`config.mk`:
```
export PLATFORM = asap7
export DESIGN_NAME = mem_stage_flat
export DESIGN_NICKNAME = d
export VERILOG_FILES = /design/src/rtl/mem_stage_pkg.sv /design/src/rtl/mem_stage_if.sv /design/src/rtl/mem_stage_wb.sv /design/src/rtl/mem_stage.sv /design/src/flat_wrapper.sv
export SDC_FILE = /design/constraint.sdc
export NUM_CORES = 1
export LEC_CHECK = 0
export ABC_AREA = 1
export BUFFER_PORTS_ARGS = -buffer_cell BUFx2_ASAP7_75t_R
export CAP_MARGIN = 10
export CORE_MARGIN = 3
export CORE_UTILIZATION = 43
export CORNER = TC
export CTS_CLUSTER_DIAMETER = 10
export DETAILED_ROUTE_END_ITERATION = 12
export HOLD_SLACK_MARGIN = 8.0
export PLACE_DENSITY = 0.88
export SYNTH_ARGS = -nofsm -noshare
export SYNTH_HDL_FRONTEND = slang
export SYNTH_HIERARCHICAL = 1
export SYNTH_MINIMUM_KEEP_SIZE = 0
export SYNTH_SLANG_ARGS = --single-unit
```
`constraint.sdc`:
```
# times in ps, capacitances in fF
create_clock -name clock -period 150 [get_ports clock]
set_clock_uncertainty 5 [all_clocks]
set_input_delay 30 -clock clock [delete_from_list [all_inputs] [get_ports clock]]
set_output_delay 30 -clock clock [all_outputs]
set_load 3 [all_outputs]
```
`src/rtl/mem_stage_pkg.sv`:
```
// -----------------------------------------------------------------------------
// cpu_pkg : shared constants for the CPU pipeline's memory stage.
//   ADDR_W_DEF : data-memory word-address width
//   DATA_W_DEF : datapath width
//   REG_W_DEF  : register-index width
//   MMIO_ADDR  : word address decoded as the memory-mapped I/O port
//                (only meaningful when MEM_STAGE_MMIO_EN is defined)
// -----------------------------------------------------------------------------
package cpu_pkg;
  localparam int ADDR_W_DEF = 8;
  localparam int DATA_W_DEF = 16;
  localparam int REG_W_DEF  = 3;

  // All-ones word address: the top RAM word is given up to I/O.
  localparam logic [ADDR_W_DEF-1:0] MMIO_ADDR = '1;
endpackage

```
`src/rtl/mem_stage_if.sv`:
```
// -----------------------------------------------------------------------------
// mem_stage_if : bundle of the EX/MEM inputs, hazard controls, data-memory
// drive and MEM/WB outputs of the memory stage.
//   master : pipeline/memory side (drives ex_*, stall, flush, dm_q)
//   slave  : mem_stage side (drives dm_*, wb_*, fwd_data)
// -----------------------------------------------------------------------------
interface mem_stage_if
  import cpu_pkg::*;
#(
  parameter int ADDR_W = ADDR_W_DEF,
  parameter int DATA_W = DATA_W_DEF,
  parameter int REG_W  = REG_W_DEF
);
  logic              ex_valid;
  logic              ex_mem_read;
  logic              ex_mem_write;
  logic              ex_reg_write;
  logic [DATA_W-1:0] ex_alu_result;
  logic [DATA_W-1:0] ex_store_data;
  logic [REG_W-1:0]  ex_rd;
  logic              stall;
  logic              flush;
  logic [ADDR_W-1:0] dm_address;
  logic              dm_we;
  logic [DATA_W-1:0] dm_data;
  logic [DATA_W-1:0] dm_q;
  logic              wb_valid;
  logic              wb_reg_write;
  logic [REG_W-1:0]  wb_rd;
  logic [DATA_W-1:0] wb_data;
  logic [DATA_W-1:0] fwd_data;

  modport master (
    output ex_valid, ex_mem_read, ex_mem_write, ex_reg_write,
           ex_alu_result, ex_store_data, ex_rd, stall, flush, dm_q,
    input  dm_address, dm_we, dm_data,
           wb_valid, wb_reg_write, wb_rd, wb_data, fwd_data
  );

  modport slave (
    input  ex_valid, ex_mem_read, ex_mem_write, ex_reg_write,
           ex_alu_result, ex_store_data, ex_rd, stall, flush, dm_q,
    output dm_address, dm_we, dm_data,
           wb_valid, wb_reg_write, wb_rd, wb_data, fwd_data
  );
endinterface

```
`src/rtl/mem_stage_wb.sv`:
```
// -----------------------------------------------------------------------------
// mem_wb_reg : MEM/WB pipeline register bank.
//   i_clock, i_rst_n     : clock, async active-low reset (clears everything)
//   i_stall, i_flush     : hold / kill; flush wins over stall
//   i_valid, i_reg_write : qualifier and write-enable from the MEM stage
//   i_rd, i_data         : destination register and stage result
//   o_*                  : registered copies toward write-back
// -----------------------------------------------------------------------------
module mem_wb_reg
  import cpu_pkg::*;
#(
  parameter int DATA_W = DATA_W_DEF,
  parameter int REG_W  = REG_W_DEF
) (
  input  logic              i_clock,
  input  logic              i_rst_n,
  input  logic              i_stall,
  input  logic              i_flush,
  input  logic              i_valid,
  input  logic              i_reg_write,
  input  logic [REG_W-1:0]  i_rd,
  input  logic [DATA_W-1:0] i_data,
  output logic              o_valid,
  output logic              o_reg_write,
  output logic [REG_W-1:0]  o_rd,
  output logic [DATA_W-1:0] o_data
);
  logic              r_valid;
  logic              r_reg_write;
  logic [REG_W-1:0]  r_rd;
  logic [DATA_W-1:0] r_data;

  always_ff @(posedge i_clock or negedge i_rst_n) begin
    if (!i_rst_n) begin
      r_valid     <= 1'b0;
      r_reg_write <= 1'b0;
      r_rd        <= '0;
      r_data      <= '0;
    end else if (i_flush) begin
      // Killing the qualifiers is enough; rd/data are don't-care when invalid.
      r_valid     <= 1'b0;
      r_reg_write <= 1'b0;
    end else if (!i_stall) begin
      r_valid     <= i_valid;
      r_reg_write <= i_valid & i_reg_write;
      r_rd        <= i_rd;
      r_data      <= i_data;
    end
  end

  assign o_valid     = r_valid;
  assign o_reg_write = r_reg_write;
  assign o_rd        = r_rd;
  assign o_data      = r_data;
endmodule

```
`src/rtl/mem_stage.sv`:
```
// -----------------------------------------------------------------------------
// mem_stage : pipeline memory stage. Drives the data memory from the EX/MEM
// values, selects load data or ALU result, forwards it combinationally and
// registers it into MEM/WB (mem_wb_reg).
//   clock, rst_n : clock, async active-low reset
//   bus          : mem_stage_if.slave (ex_*, stall, flush, dm_*, wb_*, fwd_data)
//   io_in/io_out : memory-mapped I/O port, present only with MEM_STAGE_MMIO_EN
// Build option: define MEM_STAGE_MMIO_EN to decode word address MMIO_ADDR as
// I/O instead of RAM.
// -----------------------------------------------------------------------------
module mem_stage
  import cpu_pkg::*;
#(
  parameter int ADDR_W = ADDR_W_DEF,
  parameter int DATA_W = DATA_W_DEF,
  parameter int REG_W  = REG_W_DEF
) (
  input  logic              clock,
  input  logic              rst_n,
  mem_stage_if.slave        bus
`ifdef MEM_STAGE_MMIO_EN
  ,
  input  logic [DATA_W-1:0] io_in,
  output logic [DATA_W-1:0] io_out
`endif
);
  logic [ADDR_W-1:0] w_addr;
  logic              w_store_go;
  logic [DATA_W-1:0] w_rd_data;
  logic [DATA_W-1:0] w_result;

  // Upper address bits are dropped: addresses wrap modulo 2^ADDR_W.
  assign w_addr = bus.ex_alu_result[ADDR_W-1:0];

  // rst_n is folded in so a store in flight while reset is low is dropped.
  assign w_store_go = rst_n & bus.ex_valid & bus.ex_mem_write & ~bus.stall & ~bus.flush;

`ifdef MEM_STAGE_MMIO_EN
  logic              w_is_io;
  logic [DATA_W-1:0] r_io_out;

  assign w_is_io   = (w_addr == ADDR_W'(MMIO_ADDR));
  assign w_rd_data = w_is_io ? io_in : bus.dm_q;
  assign bus.dm_we = w_store_go & ~w_is_io;

  always_ff @(posedge clock or negedge rst_n) begin
    if (!rst_n) begin
      r_io_out <= '0;
    end else if (w_store_go && w_is_io) begin
      r_io_out <= bus.ex_store_data;
    end
  end

  assign io_out = r_io_out;
`else
  assign w_rd_data = bus.dm_q;
  assign bus.dm_we = w_store_go;
`endif

  assign bus.dm_address = w_addr;
  assign bus.dm_data    = bus.ex_store_data;

  // Read+write together behaves as a store; the load path still returns the
  // pre-write memory word because dm_q is sampled before the write edge.
  assign w_result     = bus.ex_mem_read ? w_rd_data : bus.ex_alu_result;
  assign bus.fwd_data = w_result;

  mem_wb_reg #(
    .DATA_W (DATA_W),
    .REG_W  (REG_W)
  ) u_mem_wb_reg (
    .i_clock     (clock),
    .i_rst_n     (rst_n),
    .i_stall     (bus.stall),
    .i_flush     (bus.flush),
    .i_valid     (bus.ex_valid),
    .i_reg_write (bus.ex_reg_write),
    .i_rd        (bus.ex_rd),
    .i_data      (w_result),
    .o_valid     (bus.wb_valid),
    .o_reg_write (bus.wb_reg_write),
    .o_rd        (bus.wb_rd),
    .o_data      (bus.wb_data)
  );
endmodule

```
`src/flat_wrapper.sv`:
```
// flat-port wrapper written by rule: the top's interface ports become plain ports
module mem_stage_flat import cpu_pkg::*;
#(
  parameter int ADDR_W = ADDR_W_DEF,
  parameter int DATA_W = DATA_W_DEF,
  parameter int REG_W  = REG_W_DEF
)
  (clock, rst_n, bus_ex_valid, bus_ex_mem_read, bus_ex_mem_write, bus_ex_reg_write, bus_ex_alu_result, bus_ex_store_data, bus_ex_rd, bus_stall, bus_flush, bus_dm_q, bus_dm_address, bus_dm_we, bus_dm_data, bus_wb_valid, bus_wb_reg_write, bus_wb_rd, bus_wb_data, bus_fwd_data);
  mem_stage_if #(.ADDR_W(ADDR_W), .DATA_W(DATA_W), .REG_W(REG_W)) bus_i ();
  input  logic clock;
  input  logic rst_n;
  input wire logic [$bits(bus_i.ex_valid)-1:0] bus_ex_valid;
  input wire logic [$bits(bus_i.ex_mem_read)-1:0] bus_ex_mem_read;
  input wire logic [$bits(bus_i.ex_mem_write)-1:0] bus_ex_mem_write;
  input wire logic [$bits(bus_i.ex_reg_write)-1:0] bus_ex_reg_write;
  input wire logic [$bits(bus_i.ex_alu_result)-1:0] bus_ex_alu_result;
  input wire logic [$bits(bus_i.ex_store_data)-1:0] bus_ex_store_data;
  input wire logic [$bits(bus_i.ex_rd)-1:0] bus_ex_rd;
  input wire logic [$bits(bus_i.stall)-1:0] bus_stall;
  input wire logic [$bits(bus_i.flush)-1:0] bus_flush;
  input wire logic [$bits(bus_i.dm_q)-1:0] bus_dm_q;
  output wire logic [$bits(bus_i.dm_address)-1:0] bus_dm_address;
  output wire logic [$bits(bus_i.dm_we)-1:0] bus_dm_we;
  output wire logic [$bits(bus_i.dm_data)-1:0] bus_dm_data;
  output wire logic [$bits(bus_i.wb_valid)-1:0] bus_wb_valid;
  output wire logic [$bits(bus_i.wb_reg_write)-1:0] bus_wb_reg_write;
  output wire logic [$bits(bus_i.wb_rd)-1:0] bus_wb_rd;
  output wire logic [$bits(bus_i.wb_data)-1:0] bus_wb_data;
  output wire logic [$bits(bus_i.fwd_data)-1:0] bus_fwd_data;
  assign bus_i.ex_valid = bus_ex_valid;
  assign bus_i.ex_mem_read = bus_ex_mem_read;
  assign bus_i.ex_mem_write = bus_ex_mem_write;
  assign bus_i.ex_reg_write = bus_ex_reg_write;
  assign bus_i.ex_alu_result = bus_ex_alu_result;
  assign bus_i.ex_store_data = bus_ex_store_data;
  assign bus_i.ex_rd = bus_ex_rd;
  assign bus_i.stall = bus_stall;
  assign bus_i.flush = bus_flush;
  assign bus_i.dm_q = bus_dm_q;
  assign bus_dm_address = bus_i.dm_address;
  assign bus_dm_we = bus_i.dm_we;
  assign bus_dm_data = bus_i.dm_data;
  assign bus_wb_valid = bus_i.wb_valid;
  assign bus_wb_reg_write = bus_i.wb_reg_write;
  assign bus_wb_rd = bus_i.wb_rd;
  assign bus_wb_data = bus_i.wb_data;
  assign bus_fwd_data = bus_i.fwd_data;
  mem_stage #(.ADDR_W(ADDR_W), .DATA_W(DATA_W), .REG_W(REG_W)) u_core (.clock(clock), .rst_n(rst_n), .bus(bus_i));
endmodule
```
==> metrics.yaml, run 1 <==
outcome: "complete, but fails checks"
violations_in_the_final_reports: "setup timing"
crit_required_ps: 115
r2r-start: "u_core/u_mem_wb_reg/o_reg_write"
critical_path.endpoint_type: "primary output"
worstPathMaxFanout: 2
drt-initial-drc-count: 38
route.antenna.remaining_nets: 0
min_to: "u_core/u_mem_wb_reg/o_reg_write"
drt-vias-per-instance: 5.144
layout_worst_path_cycle_share_pct: 126.6
nets: 384
worst_ir_drop_vdd_mv: 4.661
most_frequent_cells_in_the_layout: "BUFx3, BUFx2, INVx1, OAI21x1, NAND2x1"
final_layout_fill_cell_count: 241
detailedRoute.firstPassIterationCount: 4
seq_area_sq_um: 7.961
die_h_um: 13.05
dp_hpwl_um: 562.5
buffer_ports.inserted: 88
tightestPinTransition_ps: 64.81
num_io_pins: 121
antennaDiodeCount: 0
grt_max_degree: 22
layout_setup_ws_ps: -39.86
r2r_slack_ps: -2
worst_reg2reg_path_depth: 5
hp-class: "input pin to flip-flop"
first_global_vias: 1915
yosys-top-cells-area: "DFFASRHQNx1, OAI21x1, NAND2x1, INVx1, BUFx2"
gp_congestion: 0.4995
max_h_tree_level: 1
finalMaxSlewViolations: 0
rsz0062_at_grt: "true"
syn-cell-area_sq_um: 21.37
number_of_cells_on_the_worst_hold_path: 4
share_comb_of_total_power_pct: 53.5
clock-root-buffer: "BUFx2"
p_int_uw: 326.0
global_route.overflow_total: 0
achievable-frequency_mhz: 5267
layout_commonest_cell: "BUFx3"
layout-drive-gt1-share_pct: 54.94
critical_path.reg2reg.endpoint: "u_core/u_mem_wb_reg/o_reg_write"
p_per_area_mw_per_mm2: 14760
worstPathArrival_ps: 155
hold_path.startpoint: "bus_flush"
grt_first_pass_wirelength_um: 1029
synth_top_cell_by_area: "DFFASRHQNx1"
core-area_sq_um: 47.39
p_switching_uw: 199.4
cts-buffers-inserted: 3
multi_input_comb_area_sq_um: 9.010
yosys_register_bits: 21
floorplan.initialDensity_pct: 45.11
wire_length_per_cell_after_detailed_routing_um: 2.019
pre_cts_ws_ps: -31.58
final_min_period_ps: 189.9
postRouteWirelength_um: 755
clkSlewWorstSetupHoldPaths_ps: 36
area_growth_syn_to_layout_pct: 66.51
cts.path.max_buffers: 2
worstSetupStartpoint: "u_core/u_mem_wb_reg/o_data[4]"
leakage_uw: 0.02901
dieArea_sq_um: 170.3
seq_area_frac_synth_pct: 37.24
groute.usage.overall_pct: 4.933
worst_slew_margin_relative_to_its_limit_pct: 79.75
timing.final.hold_violations: 0
synthesized_instance_count: 174
cts_tree: "built"
fp-row-count: 25
postSynthAreaPerCell_sq_um: 0.1228
postLayoutCoreUtil_pct: 75.11
max-cap-violations: 0
dr_total_vias: 1924
swShare_pct: 37.95
drc: 0
cts_num_sinks: 21
dieWidth_um: 13.05
worstSetupPathType: "flip-flop to primary output"
timing.critical_path.from_type: "flip-flop"
yosys_warnings: 34
total_power_uw: 525.4
p_seq_share_pct: 31.7
worstSkewPairLatency_ps: 46
clkPwrFrac_pct: 14.8
ys_types: 11
finalSetupViolations: 37
synth_largest_type_area_fraction_pct: 37.24
timing.hold.ws_ps: 9.798
-- power by group through the flow --
stage,registers [uW],clock network (uW),logic (uW)
floorplan,173,0,132
global placement,175,0,189
detailed placement,176,0,191
CTS,167,78.2,265
global route,168,82.3,295
finish,167,77.8,281
-- through the flow --
step           setup TNS [ps]  instance area, sq um  std cells
2_1_floorplan               0                 22.48        194
3_3_place_gp           -664.6                 28.64        317
3_5_place_dp           -733.2                 28.64        317
4_1_cts                -805.9                 34.37        360
5_1_grt                 -1004                 35.59        374
6_report               -821.7                 35.59        374
-- cells by family (layout without fill, tap and decap cells) --
kind of cell	count (synthesis)	after routing	share of synthesized area, %
other	1	21	0.2046
buffers and inverters	73	203	24.22
AND/OR/NAND/NOR	42	42	18.14
flip-flops	21	21	37.24
AO/OA/AOI/OAI	37	37	20.19
-- sequential cells by signal, summed over array words and instances (netlist names) --
name                             cells
u_core/u_mem_wb_reg/o_data          16
u_core/u_mem_wb_reg/o_valid          1
u_core/u_mem_wb_reg/o_rd             3
u_core/u_mem_wb_reg/o_reg_write      1
-- cell type report --
class	instances	share of cell area [%]
Sequential cell	21	22.37
Multi-Input combinational cell	79	25.32
Tie cell	21	2.581
Tap cell	50	4.097
Timing Repair Buffer	158	39.74
Clock buffer	4	0.8193
Inverter	41	5.080
-- worst max-delay path: stages, from the launching register on --
cell and delay (ps):
DFFASRHQNx1 70, INVx1 16, BUFx3 22
-- repair_timing --
item                                   in CTS  in global routing
cloned                                      2                  0
setup buffers                              30                 14
hold buffers                                8                  0
endpoints found under the hold margin      26                  0
pin swaps                                  17                  2
gates resized for setup                    68                  0
setup endpoints to repair                  38                 37
-- synthesized netlist by cell type --
cell type and count:
NAND2x1 38, BUFx2 24, NOR2x1 1, TIEHIx1 1
BUFx12f 4, OAI21x1 37, DFFASRHQNx1 21, NOR2x2 1
BUFx6f 4, NAND3x1 2, INVx1 41
-- per-layer routing --
metal / up-vias / wire [um] / GRT usage (%)
M1: 765 / - / -
M3: 127 / 358 / 9.506
M7: - / 0 / 0
M2: 969 / 204 / 7.861
M6: 0 / 1 / 0.1459
M4: 53 / 134 / 4.594
M5: 10 / 56 / 2.313
-- worst max-delay path by stage --
stage | endpoint
global route | bus_wb_data[11]
finish | bus_wb_data[4]
global placement | bus_fwd_data[8]
detailed placement | bus_fwd_data[9]
floorplan | u_core/u_mem_wb_reg/o_data[0]
CTS | bus_wb_data[10]
No activity file was read; power rests on OpenSTA's default activity.
==> run 2: changes to the inputs <==
--- a/config.mk
+++ b/config.mk
@@ -8,7 +8,6 @@
 export ABC_AREA = 1
 export BUFFER_PORTS_ARGS = -buffer_cell BUFx2_ASAP7_75t_R
 export CAP_MARGIN = 10
-export CORE_MARGIN = 3
 export CORE_UTILIZATION = 43
 export CORNER = TC
 export CTS_CLUSTER_DIAMETER = 10
==> metrics.yaml, run 2 (synthesis gave the netlist of run 1 again) <==
clkSlewWorstSetupHoldPaths_ps: 38  # +2 ps
max_h_tree_level: 1  # unchanged
drc: 0  # unchanged
hp-class: "input pin to flip-flop"
floorplan.initialDensity_pct: 45.11  # unchanged
timing.final.hold_violations: 0  # unchanged
worstSetupPathType: "flip-flop to primary output"
groute.usage.overall_pct: 8.272  # +3.3 points
placed_area_sq_um: 27.82  # -2.9%
buffer_ports.inserted: 88  # unchanged
worstPathArrival_ps: 156  # about the same
worstPathMaxFanout: 2  # unchanged
layout_commonest_cell: "BUFx3"
leakage_uw: 0.03011  # +3.8%
finalSetupViolations: 38  # +2.7%
timing.critical_path.from_type: "flip-flop"
achievable-frequency_mhz: 5227  # -0.76%
finalMaxSlewViolations: 0  # unchanged
outcome: "complete, but fails checks"
drt-vias-per-instance: 5.094  # -0.97%
placed_instances: 309  # -2.5%
layout-drive-gt1-share_pct: 55.59  # +0.65 points
critical_path.endpoint_type: "primary output"
worst_ir_drop_vdd_mv: 3.818  # -18%
crit_required_ps: 115  # about the same
rsz0062_at_grt: "true"
postRouteWirelength_um: 557  # -26%
largest_reg_flops: 16  # unchanged
drt-initial-drc-count: 8  # -79%
core-area_sq_um: 47.39  # unchanged
wire_length_per_cell_after_detailed_routing_um: 1.462  # -28%
cts-buffers-inserted: 3  # unchanged
clock-root-buffer: "BUFx2"
route.antenna.remaining_nets: 0  # unchanged
die_h_um: 9.050  # -31%
max-cap-violations: 0  # unchanged
gp_congestion: 0.5460  # +9.3%
layout_worst_path_cycle_share_pct: 127.5  # +0.98 points
dieWidth_um: 9.050  # -31%
dr_total_vias: 1941  # +0.88%
fp-row-count: 25  # unchanged
area_growth_syn_to_layout_pct: 69.99
r2r_slack_ps: -4  # -2 ps
layout_setup_ws_ps: -41.32  # -1.463 ps
final_min_period_ps: 191.3  # +1.463 ps
grt_first_pass_wirelength_um: 844  # -18%
worstSkewPairLatency_ps: 47  # about the same
cts.path.max_buffers: 2  # unchanged
dp_hpwl_um: 377.4  # -33%
postLayoutCoreUtil_pct: 76.68  # +1.6 points
global_route.overflow_total: 0  # unchanged
final_layout_fill_cell_count: 256  # +6.2%
nets: 391  # +1.8%
first_global_vias: 1949  # +1.8%
cts_tree: "built"
final-instance-count-excl-fill: 381  # +1.9%
grt_max_degree: 22  # unchanged
p_per_area_mw_per_mm2: 15210  # +3.1%
worst_slew_margin_relative_to_its_limit_pct: 79.39  # -0.35 points
num_io_pins: 121  # unchanged
cts_num_sinks: 21  # unchanged
antennaDiodeCount: 0  # unchanged
tightestPinTransition_ps: 65.94  # +1.128 ps
dieArea_sq_um: 81.90  # -52%
layout.cell_area.non_filler_sq_um: 36.33  # +2.1%
most_frequent_cells_in_the_layout: "BUFx3, BUFx2, INVx1, OAI21x1, NAND2x1"
total_power_uw: 552.8  # +5.2%
detailedRoute.firstPassIterationCount: 3  # -1
violations_in_the_final_reports: "setup timing"
## run 2: changes by cell type in the layout (fill, tap and decap cells not counted)
cell / before / now
BUFx10: 0 / 1
BUFx12f: 5 / 6
BUFx2: 60 / 65
BUFx3: 92 / 93
BUFx4f: 1 / 0
NAND2x1: 24 / 25
NAND2x2: 14 / 13
## run 2: what timing repair did
action,4_1_cts,5_1_grt
hold buffers,11,1
gates resized for setup,67,1
endpoints found under the setup margin,37,38
hold endpoints to repair,27,1
setup buffers,34,20
pin swaps,15,4
cloned,2,0
## run 2: power breakdown
part	total (uW)	internal [uW]	switching, uW	leakage [uW]
combinational	285	151	134	0.0261
sequential	167	154	13.1	0.00352
clock	101	48.6	52.4	0.000512
total	553	354	199	0.0301
## run 2: metrics by stage
stage,setup WS (ps),TNS (ps),hold WS [ps]
6_report,-41.32,-835.6,10.37
5_1_grt,-46.60,-1019,8.612
4_1_cts,-41.46,-794.1,8.480
3_5_place_dp,-31.87,-708.3,47.82
3_3_place_gp,-29.40,-670.4,47.22
2_1_floorplan,1.630,0,3.837
## run 2: metal layers
layer	wire, um	global-route usage (%)	vias up
M3	278	18.14	133
M2	157	14.31	951
M4	82	4.292	74
M7	0	0	-
M6	0	0.08418	0
M1	-	-	779
M5	38	3.517	4
## run 2: worst paths after layout
check / to / cells past startpoint / from
min in group asynchronous: u_core/u_mem_wb_reg/o_data[11] / 3 / rst_n
max reg2reg: u_core/u_mem_wb_reg/o_reg_write / 5 / u_core/u_mem_wb_reg/o_reg_write
min reg2reg: u_core/u_mem_wb_reg/o_data[10] / 1 / u_core/u_mem_wb_reg/o_data[10]
min: u_core/u_mem_wb_reg/o_valid / 4 / bus_flush
max in group asynchronous: u_core/u_mem_wb_reg/o_reg_write / 3 / rst_n
max: bus_wb_data[10] / 2 / u_core/u_mem_wb_reg/o_data[10]
## run 2: area by class of cell
type	instances	area (sq um)	share of cell area, %
well taps	50	1.458	4.013
repair buffers	165	14.81	40.77
multi-input cells	79	8.952	24.64
inverters	41	1.808	4.976
tie cells	21	0.9185	2.528
clock buffers	4	0.4228	1.164
flip-flops and latches	21	7.961	21.91
## run 2: critical path: stages, from the launching register on
cell,delay [ps]
DFFASRHQNx1,73
INVx1,14
BUFx3,22
==> run 3: changes to the inputs <==
--- a/config.mk
+++ b/config.mk
@@ -8,6 +8,7 @@
 export ABC_AREA = 1
 export BUFFER_PORTS_ARGS = -buffer_cell BUFx2_ASAP7_75t_R
 export CAP_MARGIN = 10
+export CORE_ASPECT_RATIO = 1.25
 export CORE_UTILIZATION = 43
 export CORNER = TC
 export CTS_CLUSTER_DIAMETER = 10
==> metrics.yaml, run 3 (synthesis gave the netlist of run 1 again) <==
p_switching_uw: 196.2  # -1.5%
postRouteWirelength_um: 547  # -1.8%
gp_congestion: 0.5122  # -6.2%
cts-buffers-inserted: 3  # unchanged
max-cap-violations: 0  # unchanged
placed_instances: 314  # +1.6%
critical_path_cell_count: 2  # unchanged
groute.usage.overall_pct: 7.928  # -0.34 points
layout_setup_ws_ps: -40.57  # +0.7502 ps
worstPathMaxFanout: 2  # unchanged
p_per_area_mw_per_mm2: 15250  # +0.21%
pre_cts_ws_ps: -33.31  # -1.437 ps
core-area_sq_um: 47.36  # about the same
finalMaxSlewViolations: 0  # unchanged
tightestPinTransition_ps: 63.62  # -2.317 ps
timing.critical_path.from_type: "flip-flop"
swShare_pct: 35.93  # -0.10 points
drt-vias-per-instance: 5.095  # about the same
r2r_slack_ps: 7  # +11 ps
cts_tree: "built"
worstPathArrival_ps: 156  # about the same
dr_total_vias: 1936  # -0.26%
dieWidth_um: 8.306  # -8.2%
slowest_delay_ps: 70  # -3 ps
top_layer: "M6"
dr_wl_m3_um: 291  # +4.7%
worst_slew_margin_relative_to_its_limit_pct: 80.12  # +0.72 points
critical_path.endpoint_type: "primary output"
grt_max_degree: 22  # unchanged
share_comb_of_total_power_pct: 51.3  # -0.2 points
grt_first_pass_wirelength_um: 836  # -0.95%
clkSlewWorstSetupHoldPaths_ps: 36  # about the same
first_global_vias: 1964  # +0.77%
rsz0062_at_grt: "true"
drc: 0  # unchanged
route.antenna.remaining_nets: 0  # unchanged
cp.buffers_inverters: 2  # unchanged
final_min_period_ps: 190.6  # -0.7502 ps
violations_in_the_final_reports: "setup timing"
p_seq_share_pct: 30.6  # +0.4 points
layout-drive-gt1-share_pct: 54.94  # -0.65 points
clkPwrFrac_pct: 18.1  # -0.2 points
antennaDiodeCount: 0  # unchanged
layout_worst_path_cycle_share_pct: 127.0  # -0.50 points
drt-initial-drc-count: 6  # -2
global_route.overflow_total: 0  # unchanged
cts.path.max_buffers: 2  # unchanged
die_h_um: 9.883  # +9.2%
dieArea_sq_um: 82.09  # +0.23%
detailedRoute.firstPassIterationCount: 4  # +1
clock-root-buffer: "BUFx2"
critical_path.reg2reg.endpoint: "u_core/u_mem_wb_reg/o_data[6]"
worstSetupStartpoint: "u_core/u_mem_wb_reg/o_data[6]"
fp-row-count: 28  # +12%
worstPathCellList: "INVx1, BUFx3"
layout.cell_area.non_filler_sq_um: 35.81  # -1.4%
worst_ir_drop_vdd_mv: 4.713  # +23%
nets: 384  # -1.8%
p_int_uw: 349.7  # -1.1%
largest_reg_flops: 16  # unchanged
floorplan.initialDensity_pct: 45.13  # about the same
outcome: "complete, but fails checks"
most_frequent_cells_in_the_layout: "BUFx3, BUFx2, INVx1, OAI21x1, NAND2x1"
cts_num_sinks: 21  # unchanged
hp-class: "input pin to asynchronous set/reset pin"
num_io_pins: 121  # unchanged
worstSetupPathType: "flip-flop to primary output"
wirelength_m2_um: 163  # +3.8%
worst_reg2reg_path_depth: 3  # -2
wire_length_per_cell_after_detailed_routing_um: 1.439  # -1.5%
worstSkewPairLatency_ps: 46  # about the same
final-instance-count-excl-fill: 380  # -0.26%
r2r-start: "u_core/u_mem_wb_reg/o_data[6]"
postLayoutCoreUtil_pct: 75.62  # -1.1 points
placed_area_sq_um: 27.96  # +0.52%
critical_path.top_delay_family: "flip-flops"
worstSetupEndpoint: "bus_wb_data[6]"
area_growth_syn_to_layout_pct: 67.53
finalSetupViolations: 37  # -2.6%
leakage_uw: 0.02895  # -3.9%
cpMaxStageDelayCell: "DFFASRHQNx1"
buffer_ports.inserted: 88  # unchanged
max_h_tree_level: 1  # unchanged
layout_commonest_cell: "BUFx3"
achievable-frequency_mhz: 5247  # +0.39%
dp_hpwl_um: 366.6  # -2.9%
crit_required_ps: 115  # about the same
routed-wl-m4_um: 51  # -38%
timing.final.hold_violations: 0  # unchanged
[run 3: cell type report]
type / instances / area [sq um]
tie cells: 21 / 0.9185
repair buffers: 158 / 14.06
inverters: 41 / 1.808
well taps: 56 / 1.633
fillers: 207 / 11.55
multi-input cells: 79 / 9.010
flip-flops and latches: 21 / 7.961
clock buffers: 4 / 0.4228
[run 3: tightest hold or removal path: cells and delay by family]
| family | cells | cell delay [ps] |
|---|---|---|
| buf+inv | 3 | 68 |
[run 3: worst min path at each step]
stage | startpoint | to | slack (ps) | cells past startpoint
after floorplan | rst_n | u_core/u_mem_wb_reg/o_data[0] | 4 | 0
after global placement | bus_ex_reg_write | u_core/u_mem_wb_reg/o_reg_write | 47 | 3
after detailed placement | bus_ex_reg_write | u_core/u_mem_wb_reg/o_reg_write | 48 | 3
after CTS | bus_ex_rd[0] | u_core/u_mem_wb_reg/o_rd[0] | 8 | 4
after global routing | bus_ex_rd[1] | u_core/u_mem_wb_reg/o_rd[1] | 8 | 4
final | rst_n | u_core/u_mem_wb_reg/o_valid | 9 | 3
[run 3: what timing repair did]
action                     in CTS  in global routing
hold buffers                    9                  0
setup endpoints to repair      38                 37
resized for setup              64                  0
cloned                          1                  0
setup buffers                  32                 20
hold endpoints to repair       26                  0
pin swaps                      13                  3
[run 3: through the flow]
step	hold WS [ps]	TNS [ps]	power (uW)
after CTS	8.432	-796.4	520.0
final	8.579	-806.9	546.0
after floorplan	3.837	0	304.9
after detailed placement	47.69	-780.3	353.9
after global placement	47.40	-707.1	351.5
after global routing	8.157	-993.1	563.4
[run 3: metal layers]
layer  track usage [%]  vias to the layer above
M5               3.954                       12
M2               13.69                      968
M4               3.015                       67
M1                   -                      765
M6              0.4119                        0
M3               17.59                      124
M7                   0                        -
[run 3: power groups by stage]
stage / logic [uW] / clock network [uW] / registers (uW)
after floorplan: 132 / 0 / 173
after global placement: 177 / 0 / 175
after detailed placement: 178 / 0 / 175
after CTS: 253 / 100 / 167
after global routing: 291 / 104 / 168
final: 280 / 99.0 / 167
